$ cat src/rtl/serial_frame_rx_if.sv
// Output-side handshake bundle of serial_frame_rx: head-of-buffer word with valid/ready.
interface serial_frame_rx_if #(
    parameter int DATA_W = 8
);
    logic [DATA_W-1:0] data_out;
    logic              data_valid;
    logic              data_ready;

    modport master (output data_out, output data_valid, input data_ready);
    modport slave  (input data_out, input data_valid, output data_ready);
endinterface

$ cat src/rtl/serial_frame_rx.sv
// Serial frame receiver: start=1, DATA_W bits LSB-first, optional even parity, stop=0; 2-entry output FIFO.
// Optional parity checking is enabled by defining SERIAL_FRAME_RX_PARITY_EN.
module serial_frame_rx #(
    parameter int DATA_W = 8
) (
    input  logic              clk,
    input  logic              rst,
    input  logic              serial_in,
    serial_frame_rx_if.master rx,
    output logic              busy,
    output logic              framing_err,
    output logic              parity_err,
    output logic              overrun_err
);
    localparam int CNT_W = (DATA_W > 2) ? $clog2(DATA_W) : 1;

    localparam logic [1:0] IDLE   = 2'd0;
    localparam logic [1:0] DATA   = 2'd1;
    localparam logic [1:0] PARITY = 2'd2;
    localparam logic [1:0] STOP   = 2'd3;

    logic [1:0]        state;
    logic [CNT_W-1:0]  bit_cnt;
    logic [DATA_W-1:0] shreg;
    logic [DATA_W-1:0] mem0;
    logic [DATA_W-1:0] mem1;
    logic [1:0]        count;
    logic              stop_edge;
    logic              par_bad;
    logic              frame_good;
    logic              pop;
    logic              push_ok;
    logic              overrun;

    function automatic logic parity_mismatch(input logic [DATA_W-1:0] d, input logic p);
        return (^d) ^ p;
    endfunction

    always_ff @(posedge clk or negedge rst) begin
        if (!rst) begin
            state   <= IDLE;
            bit_cnt <= '0;
        end else begin
            case (state)
                IDLE: begin
                    if (serial_in) begin
                        state   <= DATA;
                        bit_cnt <= '0;
                    end
                end
                DATA: begin
                    if (bit_cnt == CNT_W'(DATA_W - 1)) begin
                        bit_cnt <= '0;
`ifdef SERIAL_FRAME_RX_PARITY_EN
                        state   <= PARITY;
`else
                        state   <= STOP;
`endif
                    end else begin
                        bit_cnt <= bit_cnt + 1'b1;
                    end
                end
                PARITY:  state <= STOP;
                default: state <= IDLE;
            endcase
        end
    end

    // Datapath capture: data bits enter at the MSB so the first bit ends up in bit 0.
    always_ff @(posedge clk) begin
        if (state == DATA) shreg <= {serial_in, shreg[DATA_W-1:1]};
    end

`ifdef SERIAL_FRAME_RX_PARITY_EN
    logic par_bit;

    always_ff @(posedge clk) begin
        if (state == PARITY) par_bit <= serial_in;
    end

    assign par_bad = (state == STOP) && parity_mismatch(shreg, par_bit);
`else
    assign par_bad = 1'b0;
`endif

    assign stop_edge  = (state == STOP);
    assign frame_good = stop_edge && !serial_in && !par_bad;
    assign pop        = rx.data_valid && rx.data_ready;
    // A pop on the same edge frees a slot, so a full buffer still accepts the word.
    assign push_ok    = frame_good && ((count != 2'd2) || pop);
    assign overrun    = frame_good && (count == 2'd2) && !pop;

    always_ff @(posedge clk or negedge rst) begin
        if (!rst) begin
            count       <= 2'd0;
            mem0        <= '0;
            framing_err <= 1'b0;
            parity_err  <= 1'b0;
            overrun_err <= 1'b0;
        end else begin
            framing_err <= stop_edge && serial_in;
            parity_err  <= par_bad;
            overrun_err <= overrun;
            case ({push_ok, pop})
                2'b10:   count <= count + 2'd1;
                2'b01:   count <= count - 2'd1;
                default: count <= count;
            endcase
            if (pop) begin
                if (count == 2'd2)  mem0 <= mem1;
                else if (push_ok)   mem0 <= shreg;
            end else if (push_ok && (count == 2'd0)) begin
                mem0 <= shreg;
            end
        end
    end

    always_ff @(posedge clk) begin
        if (push_ok && (((count == 2'd1) && !pop) || ((count == 2'd2) && pop))) mem1 <= shreg;
    end

    assign rx.data_out   = mem0;
    assign rx.data_valid = (count != 2'd0);
    assign busy          = (state != IDLE);
endmodule
$ cat src/flat_wrapper.sv
// flat-port wrapper written by rule: the top's interface ports become plain ports
module serial_frame_rx_flat 
#(
    parameter int DATA_W = 8
)
  (clk, rst, serial_in, busy, framing_err, parity_err, overrun_err, rx_data_out, rx_data_valid, rx_data_ready);
  serial_frame_rx_if #(.DATA_W(DATA_W)) rx_i ();
  input  logic clk;
  input  logic rst;
  input  logic serial_in;
  output logic busy;
  output logic framing_err;
  output logic parity_err;
  output logic overrun_err;
  output wire logic [$bits(rx_i.data_out)-1:0] rx_data_out;
  output wire logic [$bits(rx_i.data_valid)-1:0] rx_data_valid;
  input wire logic [$bits(rx_i.data_ready)-1:0] rx_data_ready;
  assign rx_data_out = rx_i.data_out;
  assign rx_data_valid = rx_i.data_valid;
  assign rx_i.data_ready = rx_data_ready;
  serial_frame_rx #(.DATA_W(DATA_W)) u_core (.clk(clk), .rst(rst), .serial_in(serial_in), .rx(rx_i), .busy(busy), .framing_err(framing_err), .parity_err(parity_err), .overrun_err(overrun_err));
endmodule
$ cat config.mk
export PLATFORM = ihp-sg13g2
export DESIGN_NAME = serial_frame_rx_flat
export DESIGN_NICKNAME = d
export VERILOG_FILES = /design/src/rtl/serial_frame_rx_if.sv /design/src/rtl/serial_frame_rx.sv /design/src/flat_wrapper.sv
export SDC_FILE = /design/constraint.sdc
export NUM_CORES = 1
export LEC_CHECK = 0
export BUFFER_PORTS_ARGS = -buffer_cell sg13g2_buf_2
export CAP_MARGIN = 10
export CORE_UTILIZATION = 41
export CTS_BUF_LIST = sg13g2_buf_4 sg13g2_buf_8
export DETAILED_ROUTE_END_ITERATION = 8
export RECOVER_POWER = 100
export SLEW_MARGIN = 40
export SYNTH_ARGS = -nofsm -noshare
export SYNTH_HDL_FRONTEND = slang
export SYNTH_SLANG_ARGS = --single-unit
$ cat constraint.sdc
create_clock -name clk -period 1.67 [get_ports clk]
set_input_delay 0.4175 -clock clk [delete_from_list [all_inputs] [get_ports clk]]
set_output_delay 0.4175 -clock clk [all_outputs]
set_load 0.01 [all_outputs]
Word-level counts from Yosys, hierarchy flattened
Index checks and enable logic that the tools add are counted.
W data, S select, Z words.
{ "word_totals": {"reg_bits": 33, "input_bits": 4, "out_inout_bits": 13, "wordCells": 58} }
{ "op_classes": {"n_addsub": 3, "eq_ne": 12, "muxes": 11, "n_reduce_logical": 24} }
{ "op_table": {"columns": ["operator", "n"], "rows": [
  ["$mux W8", 4],
  ["$logic_and A1 B1 Y1", 10],
  ["$reduce_bool A2 Y1", 5],
  ["$eq A2 B2 Y1 const B", 4],
  ["$eq A2 B1 Y1 const B", 3],
  ["$mux W3", 2],
  ["$pmux W2 S3", 1],
  ["$pmux W3 S2", 1],
  ["$reduce_and A2 Y1", 3],
  ["$logic_not A2 Y1", 2],
  ["$mux W2", 2],
  ["$ne A2 B2 Y1 const B", 2],
  ["$pmux W2 S2", 1],
  ["$add A3 B1 Y3 const B", 1],
  ["$eq A3 B3 Y1 const B", 1],
  ["$ne A3 B3 Y1 const B", 1],
  ["$add A2 B1 Y2 const B", 1],
  ["$logic_not A1 Y1", 2],
  ["$logic_or A1 B1 Y1", 2],
  ["$ne A2 B1 Y1 const B", 1],
  ["$sub A2 B1 Y2 const B", 1]
]} }

Longest topological paths before layout
Gate-level depths: netlist of run 1.
{ "depth": {"ltp_word": 7, "mapped_depth": 6, "depth_no_buf": 4} }

Worst setup path before layout of run 1
OpenSTA, ideal clock, no wires.
{ "synth_timing": {"kind": "input -> register", "startpoint": "input serial_in", "endpoint": "register u_core.mem0[2], in the netlist u_core.rx.data_out[2]", "setup_ns": 0.127, "arrival_time_ns": 0.924, "required_ns": 1.543, "slack_ns": 0.619, "path_stages": 5, "n_path_buf": 1, "path_cell_list": "nand3b_1 -> o21ai_1 -> a22oi_1 -> buf_4 -> a22oi_1"} }
{ "synth_between": {"elab_chain_cells": 6, "elab_cells_between_ends": 7, "cone_classes": "1 x eq/ne; 6 x reduce/logical"} }
{ "synth_rtl": {"columns": ["item", "line_no", "source"], "rows": [
  ["from (decl)", "flat_wrapper.sv:10", "input logic serial_in;"],
  ["$logic_not A1 Y1 *", "serial_frame_rx.sv:87", "assign frame_good = stop_edge && !serial_in && !par_bad;"],
  ["$logic_and A1 B1 Y1 *", "serial_frame_rx.sv:87", null],
  ["$logic_and A1 B1 Y1 *", "serial_frame_rx.sv:90", "assign push_ok = frame_good && ((count != 2'd2) || pop);"],
  ["$logic_and A1 B1 Y1", "serial_frame_rx.sv:112", "end else if (push_ok && (count == 2'd0)) begin"],
  ["$reduce_bool A2 Y1 (no line)", null, null],
  ["$reduce_and A2 Y1 (no line) *", null, null],
  ["to (signal assigned)", "serial_frame_rx.sv:110", "if (count == 2'd2) mem0 <= mem1;"],
  ["to (signal assigned)", "serial_frame_rx.sv:111", "else if (push_ok) mem0 <= shreg;"],
  ["to (signal assigned)", "serial_frame_rx.sv:113", "mem0 <= shreg;"],
  ["to (decl)", "serial_frame_rx.sv:25", "logic [DATA_W-1:0] mem0;"]
]} }
Every way passes the cells marked *; elsewhere a longest branch is shown, timed or not.
A chain may end at the register's enable or synchronous reset.

Worst setup path in the final report of run 1
{ "layout_timing": {"startpoint": "register u_core.count[1]", "endpoint": "output rx_data_valid"} }
{ "layout_between": {"elab_chain_cells": 1} }
{ "layout_rtl": {"columns": ["item", "line_no", "source"], "rows": [
  ["from (decl)", "serial_frame_rx.sv:27", "logic [1:0] count;"],
  ["from (signal assigned)", "serial_frame_rx.sv:105", "2'b10: count <= count + 2'd1;"],
  ["from (signal assigned)", "serial_frame_rx.sv:106", "2'b01: count <= count - 2'd1;"],
  ["from (signal assigned)", "serial_frame_rx.sv:107", "default: count <= count;"],
  ["$reduce_bool A2 Y1", "serial_frame_rx.sv:123", "assign rx.data_valid = (count != 2'd0);"],
  ["to (decl)", "flat_wrapper.sv:16", "output wire logic [$bits(rx_i.data_valid)-1:0] rx_data_valid;"]
]} }
No other way between the ends.

==> results of run 1 <==
-- per-stage QoR --
step,setup slack (ns),power [W],std cells,hold slack (ns)
global route,0.209,0.00304,202,0.319
global placement,0.259,0.00246,186,0.290
finish,0.320,0.00285,202,0.299
CTS,0.339,0.00290,202,0.303
detailed placement,0.242,0.00248,186,0.288
floorplan,0.619,0.00225,171,0.298
-- worst max-delay path: cells and delay by family (launching register included) --
family | cells | cell delay [ns]
flip-flops | 1 | 0.25
buffers and inverters | 3 | 0.38
AND/OR/NAND/NOR | 1 | 0.07
-- metal layers --
metal / track usage / vias up / part of all wire
Metal2: 0.133 / 543 / 0.54
Metal3: 0.0763 / 23 / 0.44
Metal4: 0 / 0 / 0.019
Metal5: 0 / - / 0
Metal1: - / 631 / -
-- power groups by stage --
stage | sequential [W] | clock (W) | combinational (W)
after global placement | 0.00172 | 0 | 0.000744
after detailed placement | 0.00172 | 0 | 0.000755
after floorplan | 0.00168 | 0 | 0.000569
final | 0.00171 | 0.000412 | 0.000732
after global routing | 0.00175 | 0.000458 | 0.000836
after CTS | 0.00171 | 0.000419 | 0.000765
-- cells by family (layout without fill, tap and decap cells) --
| kind of cell | after synthesis | count (layout) |
|---|---|---|
| other | 2 | 17 |
| DFF | 33 | 33 |
| muxes | 19 | 19 |
| and+or+nand+nor | 39 | 39 |
| AOI/OAI and AO/OA | 36 | 36 |
| buffers and inverters | 27 | 58 |
-- flip-flops by register name (all words and copies together), names as in the netlist --
signal              flops
u_core.mem1             8
u_core.rx.data_out      8
u_core.shreg            8
u_core.bit_cnt          3
u_core.count            2
u_core.state            2
u_core.framing_err      1
u_core.overrun_err      1
-- final cells by class --
class,instances,area (sq um)
Clock buffer,9,131
Clock inverter,7,38.1
Fill cell,386,3400
Inverter,16,87.1
Multi-Input combinational cell,94,1040
Sequential cell,33,1620
Tie cell,17,123
Timing Repair Buffer,26,192
-- cell usage after synthesis, types with 4 or more instances --
cell       n  area (sq um)
buf_4      4          58.1
inv_1     16          87.1
buf_1      4          29.0
nor2_1     4          29.0
mux2_1    19           345
a22oi_1   11           119
nand2_1    7          50.8
o21ai_1   20           181
a21oi_1    4          36.3
or2_1      9          81.6
nor3_1    12           109
dfrbpq_1  33          1620
-- cells in the final DEF (no fill, tap or decap), drive strengths merged --
master  count
or2         9
o21ai      20
nor4        1
inv        23
buf        35
tielo       1
a22oi      11
mux2       19
dfrbpq     33
nand3b      1
tiehi      16
nor3       12
nand3       1
nand2       7
nor2        4
a21oi       4
a21o        1
and3        1
and2        1
nand2b      2
-- worst max-delay path by stage --
stage | cells after the start | from | to
CTS | 4 | u_core.count[1] | rx_data_valid
detailed placement | 5 | serial_in | u_core.rx.data_out[7]
global route | 4 | u_core.count[1] | rx_data_valid
global placement | 5 | serial_in | u_core.rx.data_out[1]
floorplan | 5 | serial_in | u_core.rx.data_out[2]
finish | 4 | u_core.count[1] | rx_data_valid
==> key figures, run 1 <==
STA
  • Slew margin rel.: 0.844
  • Tmin final: 1.35 ns
  • Setup TNS: 0 ns
  • Period utilisation layout: 0.809
  • Tightest Pin Transition: 0.392 ns
  • RSZ-0062 raised after global routing: no
  • Setup-failing EPs final: 0
  • Max Slew Vio Count: 0
  • Max-fanout violation count: 0
  • Setup Skew: 0.00560 ns
  • Final hold vios: 0
  • Fmax achieved: 740 MHz

Yosys
  • Synth cell types: 23
  • Register area share after synthesis: 0.560
  • Post-synthesis simple-gate area fraction: 0.119
  • Post-synth design cell area: 0.00288 sq mm
  • Largest family of logic cells by synthesized area: compound AO/OA/AOI/OAI gates
  • Xor/xnor share of the synthesized area: 0
  • Mux cell area share after synthesis: 0.120
  • Avg Cell Area, Syn: 18.5 sq um
  • Synth Register Bits: 33
  • Synth warnings: 1
  • Most used flip-flop cell after synthesis: dfrbpq_1
  • Post-Synthesis Cells: 156
  • Compound-gate portion of the synthesized area: 0.121

Layout
  • Inserted Diodes: 0
  • Synth-to-Final Area Change: 11.8%
  • Utilization after layout: 0.487
  • Nets: 201
  • Finished Cell Area: 0.00323 sq mm
  • Share of cells above drive strength 1: 0.0545

Worst setup path
  • Worst path max stage delay: 0.25 ns
  • Reg2reg start: u_core.state[1]
  • CP max stage cell: dfrbpq_1
  • R2R Path End: u_core.rx.data_out[6]
  • CP arrival: 0.93 ns
  • Crit. End Element: output pin
  • Worst-path cell chain: buf_1 > inv_1 > nand2_1 > buf_1
  • Kind of critical path: flop to output pin
  • Reg-to-reg slack, setup: 0.40 ns
  • Worst reg2reg path depth: 4
  • CP most frequent cell: buf_1
  • CP max FO: 8
  • Worst EP required: 1.25 ns
  • Startpoint types: flop

Place
  • Dpl hpwl: 3310 um
  • Area after DPL: 0.00308 sq mm
  • Placer Congestion: 0.453
  • IO Port Bufs: 15

Routing
  • Routed via count: 1197
  • Drt pass-1 iters: 4
  • Routed wl Metal3: 2000 um
  • DRT Wirelength: 4540 um
  • Drt initial violations: 105
  • Post-route ant nets: 0
  • DR WL/cell: 22.5 um
  • Metal4 wire length: 85 um
  • DRC Markers: 0
  • Metal2 Wirelength: 2460 um
  • Number of vias per cell: 5.93

Power
  • Switching portion of total power: 0.262
  • Reg power frac: 0.599
  • Peak VDD IR: 0.0105 V
  • Clock Power Share: 0.144
  • P_int: 0.00211 W
  • PwrDens: 885 mW/mm^2
  • P_sw: 0.000748 W
  • Leak: 228 nW
  • Logic gate share of total power: 0.256

Clocking
  • Clock Path Buffers: 2
  • CTS tree: built
  • CTS root buf: buf_4
  • CTS resizes: 0
  • Worst-path clk slew: 0.04 ns
  • # clock sinks: 33
  • Inserted Clock Buffers: 9
  • CTS H-Tree Depth: 3
  • Worst-Skew Late Latency: 0.23 ns
  • Hold-fix buffers, CTS: 0
  • Post-CTS Setup Inserts: 0

Global routing
  • Vias in the first global route: 1198
  • Initial antenna violation count: 0
  • First-pass GRT wire length: 7550 um
  • Gr ovfl total: 0
  • Largest net degree at the start of global routing: 9
  • All-Layer GR Usage: 0.0505

Floorplanning
  • Width of the die: 119 um
  • DIE AREA: 0.0141 sq mm
  • Starting Density: 0.435
  • TAP cells: 0
  • Core Area: 0.00663 sq mm
  • Chip Height: 119 um
  • # rows: 21
  • Num ports: 17

Min path
  • Worst Hold Class: flop to flop
  • Worst hold path depth: 2
  • Hold endpoint: u_core.rx.data_out[4]
  • Hold Path Origin: u_core.rx.data_out[4]

Job
  • MaxCap Viol Count: 0

Outcome
  • Status: finished, final reports clean
(Power assumes the default switching activity.)
==> run 2: changes to the inputs <==
- clock period: 1.67 -> 1.2 ns (I/O delays scaled with it)
==> key figures, run 2 (synthesis results as in run 1) <==
Outcome
  • Status: finished, final reports clean

Routing
  • DRT Wirelength: 4460 um
  • Drt pass-1 iters: 4
  • Metal2 Wirelength: 2440 um
  • Post-route ant nets: 0
  • Metal4 wire length: 72 um
  • DRC Markers: 0
  • DR WL/cell: 21.7 um
  • Routed via count: 1183
  • Routed wl Metal3: 1950 um
  • Drt initial violations: 67
  • Number of vias per cell: 5.74

Floorplanning
  • Core Area: 0.00663 sq mm
  • Chip Height: 119 um
  • Starting Density: 0.435
  • # rows: 21
  • Width of the die: 119 um
  • TAP cells: 0
  • Num ports: 17
  • DIE AREA: 0.0141 sq mm

Power
  • Reg power frac: 0.602
  • Switching portion of total power: 0.257
  • PwrDens: 1210 mW/mm^2
  • Clock Power Share: 0.142
  • Logic gate share of total power: 0.255
  • P_sw: 0.00101 W
  • Leak: 222 nW
  • Peak VDD IR: 0.00687 V
  • P_int: 0.00293 W

Clocking
  • Worst-path clk slew: 0.04 ns
  • Worst-Skew Late Latency: 0.22 ns
  • CTS H-Tree Depth: 3
  • # clock sinks: 33
  • CTS root buf: buf_4
  • Clock Path Buffers: 2
  • CTS tree: built
  • Inserted Clock Buffers: 9
  • Hold-fix buffers, CTS: 0
  • CTS resizes: 0
  • Post-CTS Setup Inserts: 0

Layout
  • Share of cells above drive strength 1: 0.0583
  • Nets: 205
  • Most common cell after layout, fill and taps aside: dfrbpq_1
  • Utilization after layout: 0.491
  • Highest-count cells in the layout ignoring fill and taps: dfrbpq_1 (33), buf_1 (27), inv_1 (23)
  • Inserted Diodes: 0
  • Synth-to-Final Area Change: 12.9%

Job
  • MaxCap Viol Count: 0

STA
  • Setup TNS: 0 ns
  • Setup-failing EPs final: 0
  • Max Slew Vio Count: 0
  • Tightest Pin Transition: 0.252 ns
  • RSZ-0062 raised after global routing: no
  • Setup Skew: 0.00367 ns
  • Max-fanout violation count: 0
  • Fmax achieved: 913 MHz
  • Tmin final: 1.10 ns
  • Period utilisation layout: 0.913
  • Slew margin rel.: 0.899
  • Final hold vios: 0

Global routing
  • Largest net degree at the start of global routing: 9
  • All-Layer GR Usage: 0.0479
  • Gr ovfl total: 0
  • Initial antenna violation count: 0
  • Vias in the first global route: 1214
  • First-pass GRT wire length: 7270 um

Place
  • Placer Congestion: 0.453
  • IO Port Bufs: 15
  • Dpl hpwl: 3440 um

Worst setup path
  • Crit. End Element: flop
  • Worst EP required: 1.29 ns
  • CP max FO: 8
  • CP arrival: 1.19 ns
  • Startpoint types: flop
  • Kind of critical path: flop to flop

Min path
  • Worst Hold Class: flop to flop
-- run 2: cell types whose count changed in the layout (fill, tap and decap cells not counted) --
| cell | previous run | this run |
|---|---|---|
| buf_1 | 24 | 27 |
| buf_2 | 2 | 3 |
-- run 2: power by group through the flow --
stage / Sequential (W) / Clock, W / Combinational, W
global placement: 0.00239 / 0 / 0.00104
global route: 0.00243 / 0.000628 / 0.00114
CTS: 0.00239 / 0.000575 / 0.00108
detailed placement: 0.00240 / 0 / 0.00108
finish: 0.00238 / 0.000561 / 0.00101
floorplan: 0.00233 / 0 / 0.000791
-- run 2: worst max-delay path, cell delays in order (launching register included) --
cell and delay (ns):
dfrbpq_1 0.26, nand3b_1 0.24, o21ai_1 0.14, a22oi_1 0.10
buf_1 0.13, a22oi_1 0.10
-- run 2: path summary, 6_finish.rpt --
kind / start / depth (start not counted) / slack (ns) / end
min in group asynchronous: rst / 1 / 0.39 / u_core.bit_cnt[2]
worst max-delay path: u_core.state[1] / 5 / 0.10 / u_core.rx.data_out[3]
worst max register to register: u_core.state[1] / 5 / 0.10 / u_core.rx.data_out[3]
max in group asynchronous: rst / 2 / 0.55 / u_core.rx.data_out[1]
worst min-delay path: u_core.rx.data_out[7] / 2 / 0.30 / u_core.rx.data_out[7]
worst min register to register: u_core.rx.data_out[7] / 2 / 0.30 / u_core.rx.data_out[7]
-- run 2: through the flow --
| stage | total power (W) | hold slack (ns) | cell area [sq um] | setup WS, ns | cells |
|---|---|---|---|---|---|
| final | 0.00395 | 0.295 | 3260 | 0.104 | 206 |
| after CTS | 0.00404 | 0.301 | 3290 | 0.105 | 206 |
| after detailed placement | 0.00348 | 0.290 | 3120 | 0.0286 | 190 |
| after floorplan | 0.00313 | 0.298 | 2990 | 0.266 | 171 |
| after global placement | 0.00343 | 0.289 | 3120 | 0.0806 | 190 |
| after global routing | 0.00420 | 0.318 | 3260 | 0.00222 | 206 |
-- run 2: final cells by class --
type | count | area, sq um
fill | 400 | 3370
sequential | 33 | 1620
multi-input combinational | 94 | 1040
timing repair buffer | 30 | 223
clock buffer | 9 | 131
tie | 17 | 123
inverter | 16 | 87.1
clock inverter | 7 | 38.1
-- run 2: routing by layer --
metal   vias up  part of all wire  track usage
Metal5        -                 0            0
Metal4        0             0.016            0
Metal3       16              0.44       0.0763
Metal2      530              0.55        0.121
Metal1      637                 -            -
==> run 3: changes to the inputs <==
- CELL_PAD_IN_SITES_DETAIL_PLACEMENT: unset -> 0
- CELL_PAD_IN_SITES_GLOBAL_PLACEMENT: unset -> 2
- CORE_ASPECT_RATIO: unset -> 0.5
- CORE_MARGIN: unset -> 20
- CORE_UTILIZATION: 41 -> 37
- PLACE_DENSITY_LB_ADDON: unset -> 0.1
==> key figures, run 3 (synthesis results as in run 1) <==
STA
  • Fmax achieved: 911 MHz
  • Period utilisation layout: 0.915
  • Setup Skew: 0.00394 ns
  • Tmin final: 1.10 ns
  • Max Slew Vio Count: 0
  • Slew margin rel.: 0.895
  • RSZ-0062 raised after global routing: no
  • Setup TNS: 0 ns
  • Max-fanout violation count: 0
  • Tightest Pin Transition: 0.263 ns
  • Setup-failing EPs final: 0
  • Final hold vios: 0

Clocking
  • CTS resizes: 0
  • Clock Path Buffers: 2
  • # clock sinks: 33
  • Worst-Skew Late Latency: 0.23 ns
  • Worst-path clk slew: 0.04 ns
  • CTS tree: built
  • CTS H-Tree Depth: 3
  • CTS root buf: buf_4
  • Inserted Clock Buffers: 9
  • Post-CTS Setup Inserts: 0
  • Hold-fix buffers, CTS: 0

Routing
  • DRC Markers: 0
  • Number of vias per cell: 5.69
  • Routed via count: 1172
  • DRT Wirelength: 4810 um
  • Drt initial violations: 53
  • DR WL/cell: 23.3 um
  • Post-route ant nets: 0
  • Drt pass-1 iters: 4

Worst setup path
  • Startpoint types: flop
  • CP arrival: 0.80 ns
  • Kind of critical path: flop to output pin
  • Crit. End Element: output pin
  • Worst EP required: 0.90 ns
  • CP max FO: 8

Global routing
  • Gr ovfl total: 0
  • First-pass GRT wire length: 7690 um
  • Initial antenna violation count: 0
  • Largest net degree at the start of global routing: 9
  • Vias in the first global route: 1211
  • All-Layer GR Usage: 0.0423

Floorplanning
  • Width of the die: 165 um
  • TAP cells: 0
  • Core Area: 0.00705 sq mm
  • DIE AREA: 0.0169 sq mm
  • Chip Height: 102 um
  • # rows: 15
  • Starting Density: 0.409
  • Num ports: 17

Layout
  • Highest-count cells in the layout ignoring fill and taps: dfrbpq_1 (33), buf_1 (27), inv_1 (23)
  • Inserted Diodes: 0
  • Most common cell after layout, fill and taps aside: dfrbpq_1
  • Filler cells: 428
  • FF/Latch Area: 0.00162 sq mm
  • Nets: 205
  • Multi-input gate area: 0.00104 sq mm
  • Utilization after layout: 0.462
  • Share of cells above drive strength 1: 0.0583
  • Synth-to-Final Area Change: 12.9%

Place
  • Placer Congestion: 0.453
  • IO Port Bufs: 15
  • Dpl hpwl: 3530 um

Power
  • P_sw: 0.00103 W
  • Leak: 250 nW
  • P_int: 0.00294 W
  • Switching portion of total power: 0.259
  • Reg power frac: 0.594
  • PwrDens: 1220 mW/mm^2
  • Clock Power Share: 0.143
  • Peak VDD IR: 0.0130 V
  • Logic gate share of total power: 0.262

Outcome
  • Status: finished, final reports clean

Min path
  • Worst Hold Class: flop to flop

Job
  • MaxCap Viol Count: 0
==> run 3: critical path: stages (launching register included) <==
cell and delay (ns):
dfrbpq_1 0.19, buf_1 0.16, inv_1 0.07, nand2_1 0.06, buf_1 0.10
==> run 3: area by class of cell <==
type                       instances  area share
multi-input combinational         94       0.319
timing repair buffer              30      0.0685
clock inverter                     7      0.0117
clock buffer                       9      0.0401
sequential                        33       0.496
tie                               17      0.0379
inverter                          16      0.0267
==> run 3: per-stage QoR <==
step | area, sq um | cells | hold WS, ns | power (W) | worst slack (ns)
floorplan | 2990 | 171 | 0.298 | 0.00313 | 0.266
global placement | 3150 | 190 | 0.290 | 0.00351 | 0.0604
detailed placement | 3150 | 190 | 0.290 | 0.00352 | 0.0586
CTS | 3310 | 206 | 0.267 | 0.00410 | 0.110
global route | 3260 | 206 | 0.311 | 0.00422 | 0.0506
finish | 3260 | 206 | 0.295 | 0.00397 | 0.102
==> run 3: final timing paths <==
path | cells after the start | end | startpoint | slack, ns
max | 4 | busy | u_core.state[0] | 0.10
min | 2 | u_core.rx.data_out[5] | u_core.rx.data_out[5] | 0.29
max reg2reg | 5 | u_core.mem1[5] | u_core.count[1] | 0.12
min reg2reg | 2 | u_core.rx.data_out[5] | u_core.rx.data_out[5] | 0.29
max in group asynchronous | 2 | u_core.rx.data_out[7] | rst | 0.58
min in group asynchronous | 1 | u_core.bit_cnt[0] | rst | 0.31
==> run 3: per-layer routing <==
layer   GRT usage  routed length, um  vias up
Metal3     0.0766               2340        8
Metal1          -                  -      633
Metal5          0                  0        -
Metal2     0.0940               2420      531
Metal4          0                 40        0
==> run 3: power groups by stage <==
stage	Sequential, W	Combinational, W	Clock, W
floorplan	0.00233	0.000791	0
global placement	0.00239	0.00112	0
detailed placement	0.00239	0.00113	0
CTS	0.00237	0.00115	0.000585
global route	0.00241	0.00117	0.000639
finish	0.00236	0.00104	0.000568
